$ cat config.mk
export PLATFORM = asap7
export DESIGN_NAME = mod_m_updown_counter
export DESIGN_NICKNAME = d
export VERILOG_FILES = /design/src/rtl/mod_m_updown_counter.sv
export SDC_FILE = /design/constraint.sdc
export NUM_CORES = 1
export LEC_CHECK = 0
export ABC_AREA = 1
export BUFFER_PORTS_ARGS = -buffer_cell BUFx3_ASAP7_75t_R
export CELL_PAD_IN_SITES_DETAIL_PLACEMENT = 2
export CELL_PAD_IN_SITES_GLOBAL_PLACEMENT = 2
export CORE_ASPECT_RATIO = 1.1
export CORE_MARGIN = 1
export CORE_UTILIZATION = 29
export CORNER = WC
export DETAILED_ROUTE_END_ITERATION = 16
export GPL_TIMING_DRIVEN = 0
export MAX_ROUTING_LAYER = M5
export PLACE_DENSITY = 0.81
export SYNTH_ARGS = -nofsm -noshare
export SYNTH_HDL_FRONTEND = slang
export SYNTH_SLANG_ARGS = --single-unit
$ cat constraint.sdc
# times in ps, capacitances in fF
create_clock -name clk -period 365 [get_ports clk]
set_clock_uncertainty 20 [all_clocks]
set_input_delay 73 -clock clk [delete_from_list [all_inputs] [get_ports clk]]
set_output_delay 73 -clock clk [all_outputs]
set_load 5 [all_outputs]
$ cat src/rtl/mod_m_updown_counter.sv
// Modulo-M up/down counter with enable, clamped synchronous load, wrap/saturate mode,
// registered wrap tick and sticky overflow. Optional enable prescaler: COUNTER_PRESCALE_EN.
module mod_m_updown_counter #(
  parameter int N            = 4,
  parameter int M            = 10,
  parameter int PRESCALE_DIV = 4
) (
  input  logic         clk,
  input  logic         reset,
  input  logic         en,
  input  logic         up_down,
  input  logic         sat,
  input  logic         load,
  input  logic [N-1:0] load_val,
  output logic [N-1:0] count,
  output logic         complete_tick,
  output logic         at_max,
  output logic         at_zero,
  output logic         ovf
);

  localparam logic [N-1:0] MAX_C = N'(M - 1);

  if (M < 2 || M > (2 ** N) || PRESCALE_DIV < 2) begin : g_bad_params
    $error("mod_m_updown_counter: illegal N/M/PRESCALE_DIV combination");
  end

  logic         prescale_hit;
  logic         step;
  logic [N-1:0] count_q, count_d;
  logic         tick_q, tick_d;
  logic         ovf_q, ovf_d;

`ifdef COUNTER_PRESCALE_EN
  localparam int PW = (PRESCALE_DIV > 1) ? $clog2(PRESCALE_DIV) : 1;
  localparam logic [PW-1:0] PS_LAST = PW'(PRESCALE_DIV - 1);

  logic [PW-1:0] ps_q, ps_d;

  assign prescale_hit = (ps_q == PS_LAST);

  // Prescaler only advances on enabled cycles; a load restarts the ratio.
  always_comb begin
    ps_d = ps_q;
    if (load) begin
      ps_d = '0;
    end else if (en) begin
      ps_d = prescale_hit ? '0 : ps_q + PW'(1);
    end
  end

  always_ff @(posedge clk or posedge reset) begin
    if (reset) begin
      ps_q <= '0;
    end else begin
      ps_q <= ps_d;
    end
  end
`else
  assign prescale_hit = 1'b1;
`endif

  assign step = en & prescale_hit;

  always_comb begin
    count_d = count_q;
    tick_d  = 1'b0;
    ovf_d   = ovf_q;
    if (load) begin
      count_d = (load_val > MAX_C) ? MAX_C : load_val;
      ovf_d   = 1'b0;
    end else if (step) begin
      if (up_down) begin
        if (count_q != MAX_C) begin
          count_d = count_q + N'(1);
        end else if (sat) begin
          ovf_d = 1'b1;
        end else begin
          count_d = '0;
          tick_d  = 1'b1;
        end
      end else begin
        if (count_q != '0) begin
          count_d = count_q - N'(1);
        end else if (sat) begin
          ovf_d = 1'b1;
        end else begin
          count_d = MAX_C;
          tick_d  = 1'b1;
        end
      end
    end
  end

  always_ff @(posedge clk or posedge reset) begin
    if (reset) begin
      count_q <= '0;
      tick_q  <= 1'b0;
      ovf_q   <= 1'b0;
    end else begin
      count_q <= count_d;
      tick_q  <= tick_d;
      ovf_q   <= ovf_d;
    end
  end

  assign count         = count_q;
  assign complete_tick = tick_q;
  assign ovf           = ovf_q;
  assign at_max        = (count_q == MAX_C);
  assign at_zero       = (count_q == '0);

endmodule

-- Word level (Yosys, flattened, before mapping)
Index checks and enable logic that the tools add are counted.
- register bits: 6
- bits of input ports: 10
- output and inout bits: 8
- logic and storage cells: 37
- add/sub/neg operators: 2
- $lt $le $gt $ge: 1
- eq/ne operators: 6
- mux-type cells: 20
- reduce and logical (&&, ||, !) cells: 5
- operator list (operator ; number):
    $mux 4 ; 8
    $mux 1 ; 12
    $ne 4x2->1 const B ; 2
    $ne 3x3->1 const B ; 2
    $reduce_and 3->1 ; 2
    $add 4x1->4 const B ; 1
    $eq 4x4->1 const B ; 1
    $gt 4x4->1 const B ; 1
    $logic_not 4->1 ; 1
    $ne 4x4->1 const B ; 1
    $reduce_bool 4->1 ; 1
    $sub 4x1->4 const B ; 1
    $reduce_bool 2->1 ; 1

-- Logic depth before layout (Yosys ltp)
Gate-level depths: netlist of run 1.
- depth in word-level cells: 5
- gate-level depth with buffers: 9
- mapped depth without buffers: 8

-- Worst setup path before layout of run 1
No wires, ideal clock.
- kind: flip-flop to flip-flop
- from: register count_q[3] (netlist: count[3])
- to: register count_q[0] (netlist: count[0])
- setup time: 35.4 ps
- arrival: 347.9 ps
- required time: 309.6 ps
- setup slack: -38.3 ps
- cell stages (with the launch flop): 8
- buffers on the path: 0
- period minus slack after synthesis: 403.3 ps
- cell sequence: DFFASRHQNx1 INVx2 OAI21x1 NAND2x2 INVx2 AOI21x1 NAND2x1 NAND2x2
- cells in the longest elaborated chain, start to end: 5
- elaborated cells on any way between the ends: 10
- classes of those cells: eq/ne (3); mux (5); reduce/logical (2)
- ends and longest elaborated chain (item ; line ; source):
    start, declared ; 30 ; logic [N-1:0] count_q, count_d;
    start signal, assigned ; 101 ; count_q <= count_d;
    $ne 4x4->1 / $reduce_bool 4->1 (equally long branches) ; 74, 83 ;
    $mux 4 (on tied branches) ; 74, 83 ;
    $mux 4 ; 73 ; if (up_down) begin
    $mux 4 ; 72 ; end else if (step) begin
    $mux 4 ; 69 ; if (load) begin
Several ways; a longest one is shown, not always the timed one. The select of a mux whose other input is x is not followed.
A chain may end at the register's enable or synchronous reset.

-- Worst setup path in the final report of run 1
- from: register count_q[1] (netlist: count[1])
- to: register count_q[0] (netlist: count[0])
The elaborated chain is that of the path after synthesis.

==> results of run 1 <==
==> registers in the layout, indices dropped and copies added (netlist names) <==
| register | flops |
|---|---|
| count | 4 |
| complete_tick | 1 |
| ovf | 1 |
==> final cells by class <==
cell class                      count  area (µm²)  area share (%)
Multi-Input combinational cell     52        5.77            41.2
Timing Repair Buffer               32        2.90            20.7
Sequential cell                     6        2.27            16.2
Tap cell                           42        1.22            8.74
Inverter                           17       0.948            6.76
Buffer                              3       0.408            2.91
Tie cell                            6       0.262            1.87
Clock buffer                        3       0.219            1.56
==> final timing paths <==
| check | from | endpoint | slack, ps | cells after the start |
|---|---|---|---|---|
| min in group clk | load | ovf | 23 | 2 |
| max in group asynchronous | reset | count[1] | 289 | 2 |
| worst max register to register | count[1] | count[0] | -18 | 9 |
| worst min register to register | ovf | ovf | 66 | 1 |
| worst min-delay path | reset | count[2] | 15 | 2 |
| worst max-delay path | count[1] | count[0] | -18 | 9 |
==> per-layer routing <==
layer | track usage, % | vias to the layer above
M1 | - | 319
M3 | 9.86 | 26
M7 | - | -
M4 | 0.881 | 12
M2 | 9.02 | 409
M5 | 2.00 | 0
M6 | - | 0
==> metrics by stage <==
stage               hold slack (ps)  instance area (µm²)  cells  util, %
detailed placement             68.1                 12.2    142     40.3
global route                   15.0                 14.0    161     46.2
global placement               66.1                 12.2    142     40.3
CTS                            15.3                 13.3    156     44.0
floorplan                      44.0                 9.59     84        -
finish                         14.8                 14.0    161     46.2
==> what timing repair did <==
action,CTS,global route
setup endpoints to repair,9,10
gates resized for setup,3,6
pin swaps,4,2
setup buffers,11,5
gates cloned,0,0
==> power breakdown <==
group / internal (mW) / total (mW) / switching, mW / leakage, nW
Clock: 0.00646 / 0.0112 / 0.00474 / 2.83
Sequential: 0.0146 / 0.0169 / 0.00228 / 13.2
Combinational: 0.0288 / 0.0603 / 0.0314 / 136
==> cell families after synthesis <==
| group | synth area share (%) |
|---|---|
| other | 0.467 |
| AOI/OAI and AO/OA | 24.9 |
| buffers and inverters | 14.3 |
| xor gates and xnor gates | 1.71 |
| and+or+nand+nor | 34.3 |
| DFF | 24.3 |
==> placed cells by master (no fill, tap or decap), types with 2 or more instances in the layout <==
cell / instances
AND2x2_ASAP7_75t_R: 4
AND2x4_ASAP7_75t_R: 2
AO21x1_ASAP7_75t_R: 3
AOI21x1_ASAP7_75t_R: 8
BUFx2_ASAP7_75t_R: 16
BUFx3_ASAP7_75t_R: 16
BUFx6f_ASAP7_75t_R: 4
DFFASRHQNx1_ASAP7_75t_R: 6
INVx1_ASAP7_75t_R: 11
INVx2_ASAP7_75t_R: 3
INVx3_ASAP7_75t_R: 2
NAND2x1_ASAP7_75t_R: 8
NAND2x2_ASAP7_75t_R: 4
NAND3x1_ASAP7_75t_R: 2
NOR2x1_ASAP7_75t_R: 5
OAI21x1_ASAP7_75t_R: 7
OR3x1_ASAP7_75t_R: 2
TIEHIx1_ASAP7_75t_R: 6
==> metrics.log, run 1 <==
INFO  metric firstDrtPassIters = 2
INFO  metric finalSetupTns = -97.8 ps
INFO  metric insertion_delay = slightly above 50 ps
INFO  metric rsz0062_at_grt = yes
INFO  metric synth_area = 9.36 µm²
INFO  metric core-area = 30.3 µm²
INFO  metric pwr_density_cell = roughly 6300 nW/µm²
INFO  metric place_congestion = 0.484
INFO  metric setup_viol_count_final = 8
INFO  metric worstPathRequired = about 360 ps
INFO  metric route.detailed.wl_per_inst = 1.27 µm
INFO  metric violated_checks = setup timing
INFO  metric slew_headroom = 73.1%
INFO  metric clock.fmax = 2.61 GHz
INFO  metric routed_via_density = between 4 and 5
INFO  metric crit_path_start_kind = register
INFO  metric top_layer_used = M5
INFO  metric cp.arrival = 383 ps
INFO  metric ys.flop_type = DFFASRHQNx1_ASAP7_75t_R
INFO  metric synth_register_bits = 6
INFO  metric crit_path_max_fanout = 5
INFO  metric slowest_library_cell_on_the_worst_path = DFFASRHQNx1_ASAP7_75t_R
INFO  metric syn_to_final_growth = 49.7%
INFO  metric i_o_pins = 18
INFO  metric overflow = 0
INFO  metric dr.first_iter.drc_count = 7
INFO  metric ys_top_cells_by_area = DFFASRHQNx1_ASAP7_75t_R (24%), AOI21x1_ASAP7_75t_R (10%), OAI21x1_ASAP7_75t_R (8.7%), NAND2x1_ASAP7_75t_R (7.5%), NAND2x2_ASAP7_75t_R (6.2%)
INFO  metric outcome = complete, but fails checks
INFO  metric cap_viol_max_count = 0
INFO  metric seq_area_frac_synth = 24.3%
INFO  metric cts.reportedPaths.clkPinSlew = 18 ps
INFO  metric ctsHoldBuffers = 0
INFO  metric timing.final.ws_setup = -18.3 ps
INFO  metric worst_voltage_drop_across_the_vdd_grid = roughly 0.0033 V
INFO  metric die_height = slightly below 8 µm
INFO  metric drive_gt1_share = 48.7%
INFO  metric numPortBuffers = 16
INFO  metric grt_start_max_net_pins = 8
INFO  metric synth.lib_cells_used.distinct = 24
INFO  metric nNetsFinal = 131
INFO  metric crit_path_end_kind = register
INFO  metric die-area = 59.0 µm²
INFO  metric post-layout-total-power = ~0.09 mW
INFO  metric min_period = 383 ps
INFO  metric initial_core_util = 30.9%
INFO  metric via_count = 766
INFO  metric grt_pass1_vias = 810
INFO  metric min_period_over_period = 105%
INFO  metric cts_sinks = 6
INFO  metric async_flop_share = 100%
INFO  metric drv_slew = 0
INFO  metric place_ws = -62.0 ps
INFO  metric tritoncts = built
INFO  metric crit_chain = BUFx6f, AND2x4, AOI21x1, INVx3, NAND2x2, INVx2, AOI21x1, NAND2x1, NAND2x2
INFO  metric m4_wirelength = 7 µm
INFO  metric grtUsageTotal = 5.84%
INFO  metric cts_htree_levels = 1
INFO  metric cts_inserted_buffers = 3
INFO  metric path_class = reg -> reg
INFO  metric synth_top_cells_by_count = INVx1_ASAP7_75t_R (11), AOI21x1_ASAP7_75t_R (8), NAND2x1_ASAP7_75t_R (8)
INFO  metric max-clock-path-buffers = 2
INFO  metric cts.root.buffer_cell = BUFx2_ASAP7_75t_R
INFO  metric fillers = 213
INFO  metric min-delay-path-class = in -> async
INFO  metric floorplan.die.width = ~7.4 µm
INFO  metric drc_errors = 0
INFO  metric post_synth.cell_area_avg = 0.118 µm²
INFO  metric diodes = 0
INFO  metric cp_num_buf_inv = 3
INFO  metric synth_largest_type_area_fraction = 24.3%
INFO  metric synthCells = slightly below 80
INFO  metric route.antenna.remaining_nets = 0
INFO  metric p_leak = approximately 150 nW
INFO  metric route.final.wire_length = 205 µm
INFO  metric placement_rows = 21
INFO  metric synthDominantAreaCellType = DFFASRHQNx1_ASAP7_75t_R
INFO  metric hpwlAfterDp = approximately 160 µm
INFO  metric yosysWarnings = 1
INFO  metric critPathMaxStageDelay = 90 ps
INFO  metric m3RoutedLength = 106 µm
INFO  metric synth_most_common_cell = INVx1_ASAP7_75t_R
INFO  metric wirelength_m2 = slightly below 80 µm
INFO  metric cpLargestDelayFamily = simple AND/OR/NAND/NOR gates
INFO  metric grt_first_pass_wirelength = between 300 and 400 µm
INFO  metric worst_margin_pin_slew = 85.9 ps
INFO  metric timing.final.hold_violations = 0
Note: power is estimated with default switching activity, not from simulation.
==> run 2, diff against run 1 <==
--- a/config.mk
+++ b/config.mk
@@ -14,7 +14,6 @@
 export CORE_UTILIZATION = 29
 export CORNER = WC
 export DETAILED_ROUTE_END_ITERATION = 16
-export GPL_TIMING_DRIVEN = 0
 export MAX_ROUTING_LAYER = M5
 export PLACE_DENSITY = 0.81
 export SYNTH_ARGS = -nofsm -noshare
==> run 2 against run 1 <==
Net effect: the run still ends with setup timing unresolved; combinational power rose by 9.3%; flip-flop and latch count did not move; cell count rose by 1.9%; utilization rose by 2.3 points; clock power rose by 6%; worst setup slack got worse by 16 ps; global-route usage rose by 0.72 points; via count rose by 1.3%; worst hold slack got worse by 2.6 ps; largest power group unchanged.
==> metrics.log, run 2 (synthesis results as in run 1) <==
INFO  metric p_leak = 161 nW (+6.1%)
INFO  metric floorplan.die.width = 7.42 µm (unchanged)
INFO  metric crit_path_max_fanout = 4 (-1)
INFO  metric outcome = complete, but fails checks
INFO  metric violated_checks = setup timing
INFO  metric numPortBuffers = 17 (+1)
INFO  metric cap_viol_max_count = 0 (unchanged)
INFO  metric core-area = 30.3 µm² (unchanged)
INFO  metric timing.final.hold_violations = 0 (unchanged)
INFO  metric setup_viol_count_final = 9 (+1)
INFO  metric diodes = 0 (unchanged)
INFO  metric min_period = 399 ps (+15.8 ps)
INFO  metric layout.cells.most_common = BUFx3_ASAP7_75t_R
INFO  metric p_switching = 0.0418 mW (+8.8%)
INFO  metric placement_rows = 21 (unchanged)
INFO  metric crit_path_end_kind = output port
INFO  metric firstDrtPassIters = 2 (unchanged)
INFO  metric drv_slew = 0 (unchanged)
INFO  metric slew_headroom = 71.6% (-1.5 points)
INFO  metric die-area = 59.0 µm² (unchanged)
INFO  metric routed_via_density = 4.73 (-0.55%)
INFO  metric drive_gt1_share = 53.3% (+4.5 points)
INFO  metric via_count = 776 (+1.3%)
INFO  metric most_used_cells_in_the_layout_excluding_fill_and_tap_cells = BUFx3_ASAP7_75t_R (21), BUFx2_ASAP7_75t_R (13), INVx1_ASAP7_75t_R (11)
INFO  metric max-clock-path-buffers = 2 (unchanged)
INFO  metric timing.final.ws_setup = -34.1 ps (-15.8 ps)
INFO  metric hpwlAfterDp = 185 µm (+13%)
INFO  metric min_period_over_period = 109% (+4.3 points)
INFO  metric worst_margin_pin_slew = 90.7 ps (+4.80 ps)
INFO  metric final_cell_area = 14.7 µm² (+5.0%)
INFO  metric route.detailed.wl_per_inst = 1.41 µm (+11%)
INFO  metric hold_ws = 12.2 ps (-2.56 ps)
INFO  metric grt_start_max_net_pins = 8 (unchanged)
INFO  metric m4_wirelength = 7 µm (unchanged)
INFO  metric cts_sinks = 6 (unchanged)
INFO  metric grt_pass1_vias = 858 (+5.9%)
INFO  metric clkPwrFrac = 12.5% (-0.2 points)
INFO  metric nNetsFinal = 134 (+2.3%)
INFO  metric clock.fmax = 2.51 GHz (-4.0%)
INFO  metric pwr-share-comb = 69.7% (+1.5 points)
INFO  metric ctsHoldBuffers = 0 (unchanged)
INFO  metric dr.first_iter.drc_count = 15 (+8)
INFO  metric overflow = 0 (unchanged)
INFO  metric worstPathRequired = 272 ps (-93 ps)
INFO  metric initial_core_util = 30.9% (unchanged)
INFO  metric grtUsageTotal = 6.56% (+0.72 points)
INFO  metric cts.root.buffer_cell = BUFx2_ASAP7_75t_R
INFO  metric number_of_flip_flops_in_the_largest_register = 4 (unchanged)
INFO  metric wirelength_m2 = 85 µm (+9.0%)
INFO  metric cts_inserted_buffers = 3 (unchanged)
INFO  metric cts_htree_levels = 1 (unchanged)
INFO  metric route.final.wire_length = 231 µm (+13%)
INFO  metric slowest_library_cell_on_the_worst_path = DFFASRHQNx1_ASAP7_75t_R
INFO  metric grt_first_pass_wirelength = 384 µm (+11%)
INFO  metric m3RoutedLength = 123 µm (+16%)
INFO  metric syn_to_final_growth = 57.2%
INFO  metric placement.cell_area = 13.2 µm² (+7.9%)
INFO  metric pwr_density_cell = 6420 nW/µm² (+1.8%)
INFO  metric finalSetupTns = -221 ps (-123 ps)
INFO  metric drc_errors = 0 (unchanged)
INFO  metric i_o_pins = 18 (unchanged)
INFO  metric die_height = 7.96 µm (unchanged)
INFO  metric crit_chain = NAND3x2, BUFx6f, NOR2x2, BUFx4f
INFO  metric place_congestion = 0.483 (-0.23%)
INFO  metric cts.reportedPaths.clkPinSlew = 20 ps (+2 ps)
INFO  metric route.antenna.remaining_nets = 0 (unchanged)
INFO  metric crit_path_start_kind = register
INFO  metric critPathMaxStageDelay = 122 ps (+31 ps)
INFO  metric place_ws = -12.5 ps (+49.5 ps)
INFO  metric tritoncts = built
INFO  metric path_class = reg -> out
INFO  metric power_frac_seq = 17.7% (-1.4 points)
INFO  metric cp.arrival = 306 ps (-77 ps)
INFO  metric insertion_delay = 52 ps (+2 ps)
INFO  metric min-delay-path-class = in -> async
INFO  metric internal_power = 0.0526 mW (+5.4%)
INFO  metric sw_frac_of_total = 44.2% (+0.79 points)
INFO  metric rsz0062_at_grt = yes
INFO  metric worst_voltage_drop_across_the_vdd_grid = 0.00306 V (-7.0%)
-- run 2: what timing repair did --
item	CTS	global route
resized for setup	10	8
pin swaps	2	1
setup buffers	3	3
endpoints found under the setup margin	10	11
hold endpoints to repair	0	0
-- run 2: power groups by stage --
stage	clock network, mW	logic (mW)	registers (mW)
4_1_cts	0.0120	0.0620	0.0168
2_1_floorplan	0	0.0384	0.0175
3_5_place_dp	0	0.0560	0.0172
6_report	0.0119	0.0659	0.0167
5_1_grt	0.0126	0.0689	0.0169
3_3_place_gp	0	0.0551	0.0172
-- run 2: layout make-up --
cell class | count | area, µm²
inverters | 17 | 0.948
fillers | 230 | 15.6
clock buffers | 3 | 0.219
multi-input cells | 52 | 6.25
tie cells | 6 | 0.262
flip-flops and latches | 6 | 2.27
repair buffers | 38 | 3.53
well taps | 42 | 1.22
-- run 2: worst paths after layout --
check | from | end | slack, ps | cells after the start
worst max-delay path | count[2] | at_zero | -34 | 4
worst min-delay path | reset | count[2] | 12 | 2
worst max register to register | count[2] | count[1] | -34 | 8
worst min register to register | ovf | ovf | 66 | 1
max in group asynchronous | reset | count[0] | 291 | 2
min in group clk | load | ovf | 18 | 2
-- run 2: worst max-delay path: cells and delay by family (launching register included) --
family / cells / cell delay (ps)
simple gates: 2 / 60
flops: 1 / 122
buf+inv: 2 / 70
-- run 2: metal layers --
layer	part of all wire (%)	vias to the layer above	GRT usage [%]
M4	3.0	15	1.02
M5	6.1	0	2.30
M1	-	323	-
M6	0	0	-
M3	53	29	12.0
M7	0	-	-
M2	37	409	9.09
-- run 2: through the flow --
| step | power, mW | util (%) | cells |
|---|---|---|---|
| detailed placement | 0.0731 | 43.5 | 155 |
| global route | 0.0984 | 48.5 | 164 |
| floorplan | 0.0560 | - | 84 |
| global placement | 0.0723 | 43.5 | 155 |
| finish | 0.0945 | 48.5 | 164 |
| CTS | 0.0908 | 47.0 | 161 |
==> run 3, diff against run 2 <==
--- a/config.mk
+++ b/config.mk
@@ -10,12 +10,13 @@
 export CELL_PAD_IN_SITES_DETAIL_PLACEMENT = 2
 export CELL_PAD_IN_SITES_GLOBAL_PLACEMENT = 2
 export CORE_ASPECT_RATIO = 1.1
-export CORE_MARGIN = 1
+export CORE_MARGIN = 1.2
 export CORE_UTILIZATION = 29
 export CORNER = WC
 export DETAILED_ROUTE_END_ITERATION = 16
 export MAX_ROUTING_LAYER = M5
 export PLACE_DENSITY = 0.81
+export RECOVER_POWER = 25
 export SYNTH_ARGS = -nofsm -noshare
 export SYNTH_HDL_FRONTEND = slang
 export SYNTH_SLANG_ARGS = --single-unit
==> run 3 against run 2 <==
Net effect: the run still ends with setup timing unresolved; via count up 6.2%; register-to-register slack worse by 3 ps; flip-flop and latch count did not move; clock-buffer cell count did not move; critical path depth is 6 higher; critical endpoint is now count[3]; final area up 7.3%.
==> metrics.log, run 3 (synthesis results as in run 1) <==
INFO  metric clock.fmax = 2.49 GHz (-0.68%)
INFO  metric drv_slew = 0 (unchanged)
INFO  metric min_period = 402 ps (+2.72 ps)
INFO  metric die-area = 65.3 µm² (+11%)
INFO  metric cp.arrival = 401 ps (+95 ps)
INFO  metric routed_via_density = 4.82 (+1.8%)
INFO  metric grt_start_max_net_pins = 8 (unchanged)
INFO  metric insertion_delay = 52 ps (about the same)
INFO  metric syn_to_final_growth = 68.7%
INFO  metric rsz0062_at_grt = yes
INFO  metric crit_path_end_kind = register
INFO  metric grt_pass1_vias = 886 (+3.3%)
INFO  metric ctsHoldBuffers = 0 (unchanged)
INFO  metric reg2reg_from = count[0]
INFO  metric firstDrtPassIters = 2 (unchanged)
INFO  metric min_period_over_period = 110% (+0.75 points)
INFO  metric worst_voltage_drop_across_the_vdd_grid = 0.00327 V (+7.1%)
INFO  metric fraction_of_the_core_area_covered_by_cells_at_the_end_of_the_flow = 52.1% (+3.6 points)
INFO  metric p_leak = 184 nW (+14%)
INFO  metric route.antenna.remaining_nets = 0 (unchanged)
INFO  metric place_congestion = 0.474 (-1.9%)
INFO  metric worstPathRequired = 364 ps (+92 ps)
INFO  metric tritoncts = built
INFO  metric dr.first_iter.drc_count = 6 (-9)
INFO  metric nNetsFinal = 141 (+5.2%)
INFO  metric crit_path_start_kind = register
INFO  metric hpwlAfterDp = 193 µm (+4.4%)
INFO  metric grt_first_pass_wirelength = 405 µm (+5.5%)
INFO  metric violated_checks = setup timing
INFO  metric cts_sinks = 6 (unchanged)
INFO  metric grtUsageTotal = 6.51% (-0.047 points)
INFO  metric cap_viol_max_count = 0 (unchanged)
INFO  metric min-delay-path-class = in -> async
INFO  metric core-area = 30.3 µm² (unchanged)
INFO  metric setup_viol_count_final = 9 (unchanged)
INFO  metric wirelength_m2 = 95 µm (+12%)
INFO  metric pwr_density_cell = 6600 nW/µm² (+2.7%)
INFO  metric route.detailed.wl_per_inst = 1.54 µm (+9.2%)
INFO  metric m4_wirelength = 6 µm (-14%)
INFO  metric crit_path_max_fanout = 4 (unchanged)
INFO  metric placement.cell_area = 13.2 µm² (unchanged)
INFO  metric placement_rows = 21 (unchanged)
INFO  metric timing.final.hold_violations = 0 (unchanged)
INFO  metric drive_gt1_share = 57.4% (+4.1 points)
INFO  metric diodes = 0 (unchanged)
INFO  metric finalSetupTns = -210 ps (+10.6 ps)
INFO  metric max-clock-path-buffers = 2 (unchanged)
INFO  metric crit_start = count[0]
INFO  metric final_cell_area = 15.8 µm² (+7.3%)
INFO  metric layout.cells.most_common = BUFx3_ASAP7_75t_R
INFO  metric regToRegEndpoint = count[3]
INFO  metric drc_errors = 0 (unchanged)
INFO  metric numPortBuffers = 17 (unchanged)
INFO  metric floorplan.die.width = 7.82 µm (+5.4%)
INFO  metric path_class = reg -> reg
INFO  metric overflow = 0 (unchanged)
INFO  metric setup.reg_to_reg.worst_slack = -37 ps (-3 ps)
INFO  metric initial_core_util = 30.9% (unchanged)
INFO  metric die_height = 8.36 µm (+5.0%)
INFO  metric outcome = complete, but fails checks
INFO  metric m3RoutedLength = 150 µm (+22%)
INFO  metric route.final.wire_length = 263 µm (+14%)
INFO  metric cts.reportedPaths.clkPinSlew = 20 ps (about the same)
INFO  metric most_used_cells_in_the_layout_excluding_fill_and_tap_cells = BUFx3_ASAP7_75t_R (22), BUFx2_ASAP7_75t_R (17), INVx1_ASAP7_75t_R (9)
INFO  metric number_of_flip_flops_in_the_largest_register = 4 (unchanged)
INFO  metric worst_r2r_path_depth = 10 (+2)
INFO  metric via_count = 824 (+6.2%)
INFO  metric slew_headroom = 75.8% (+4.1 points)
INFO  metric cp-endpoint = count[3]
INFO  metric i_o_pins = 18 (unchanged)
INFO  metric worst_margin_pin_slew = 77.5 ps (-13.2 ps)
INFO  metric cts_inserted_buffers = 3 (unchanged)
INFO  metric cts.root.buffer_cell = BUFx2_ASAP7_75t_R
INFO  metric cts_htree_levels = 1 (unchanged)
INFO  metric timing.final.ws_setup = -36.8 ps (-2.72 ps)
[run 3: cell count changes in the layout (fill, tap and decap cells not counted), moves of 2 or more]
cell	change
BUFx2_ASAP7_75t_R	+4
BUFx12f_ASAP7_75t_R	+2
BUFx4f_ASAP7_75t_R	-2
BUFx6f_ASAP7_75t_R	+2
INVx1_ASAP7_75t_R	-2
INVx5_ASAP7_75t_R	+2
[run 3: worst min path at each step]
stage | from | endpoint | depth (start not counted) | slack, ps
finish | reset | count[2] | 2 | 15
global route | reset | count[2] | 2 | 13
CTS | reset | complete_tick | 2 | 14
detailed placement | ovf | ovf | 1 | 70
global placement | ovf | ovf | 1 | 66
floorplan | reset | complete_tick | 1 | 44
[run 3: area by class of cell]
cell class,count,area (µm²)
Clock buffer,3,0.219
Sequential cell,6,2.27
Tie cell,6,0.262
Inverter,17,1.06
Timing Repair Buffer,45,4.49
Multi-Input combinational cell,52,6.25
Fill cell,220,14.5
Tap cell,42,1.22
[run 3: worst max-delay path, cell delays in order, from the launching register on]
cell                     delay (ps)
DFFASRHQNx1_ASAP7_75t_R          96
BUFx6f_ASAP7_75t_R               39
BUFx12f_ASAP7_75t_R              29
NOR2x2_ASAP7_75t_R               17
AOI21x1_ASAP7_75t_R              25
INVx3_ASAP7_75t_R                20
NAND2x2_ASAP7_75t_R              15
INVx2_ASAP7_75t_R                14
AOI21x1_ASAP7_75t_R              27
BUFx2_ASAP7_75t_R                44
AOI21x1_ASAP7_75t_R              20
[run 3: metrics by stage]
step | cells | setup slack [ps] | hold WS (ps) | power [mW]
finish | 171 | -36.8 | 14.8 | 0.104
global route | 171 | -48.9 | 13.3 | 0.109
CTS | 165 | -33.6 | 13.8 | 0.0964
detailed placement | 155 | -15.7 | 70.2 | 0.0733
global placement | 155 | -8.48 | 66.0 | 0.0723
floorplan | 84 | -31.9 | 44.0 | 0.0560
[run 3: metal layers]
layer / track usage (%) / vias to the layer above / share of wire (%)
M3: 11.7 / 30 / 57
M1: - / 337 / -
M6: - / 0 / 0
M7: - / - / 0
M4: 1.36 / 12 / 2.3
M2: 9.00 / 445 / 36
M5: 1.96 / 0 / 4.2
[run 3: power breakdown]
part | switching, mW | total (mW) | internal, mW | leakage (nW)
clock network | 0.00536 | 0.0118 | 0.00648 | 2.83
registers | 0.00163 | 0.0162 | 0.0146 | 13.2
logic | 0.0375 | 0.0761 | 0.0384 | 168
[run 3: what timing repair did]
action                                  CTS  global route
gates resized for setup                  22            15
setup buffers                             7             6
pin swaps                                 8             6
endpoints found under the setup margin   10            12
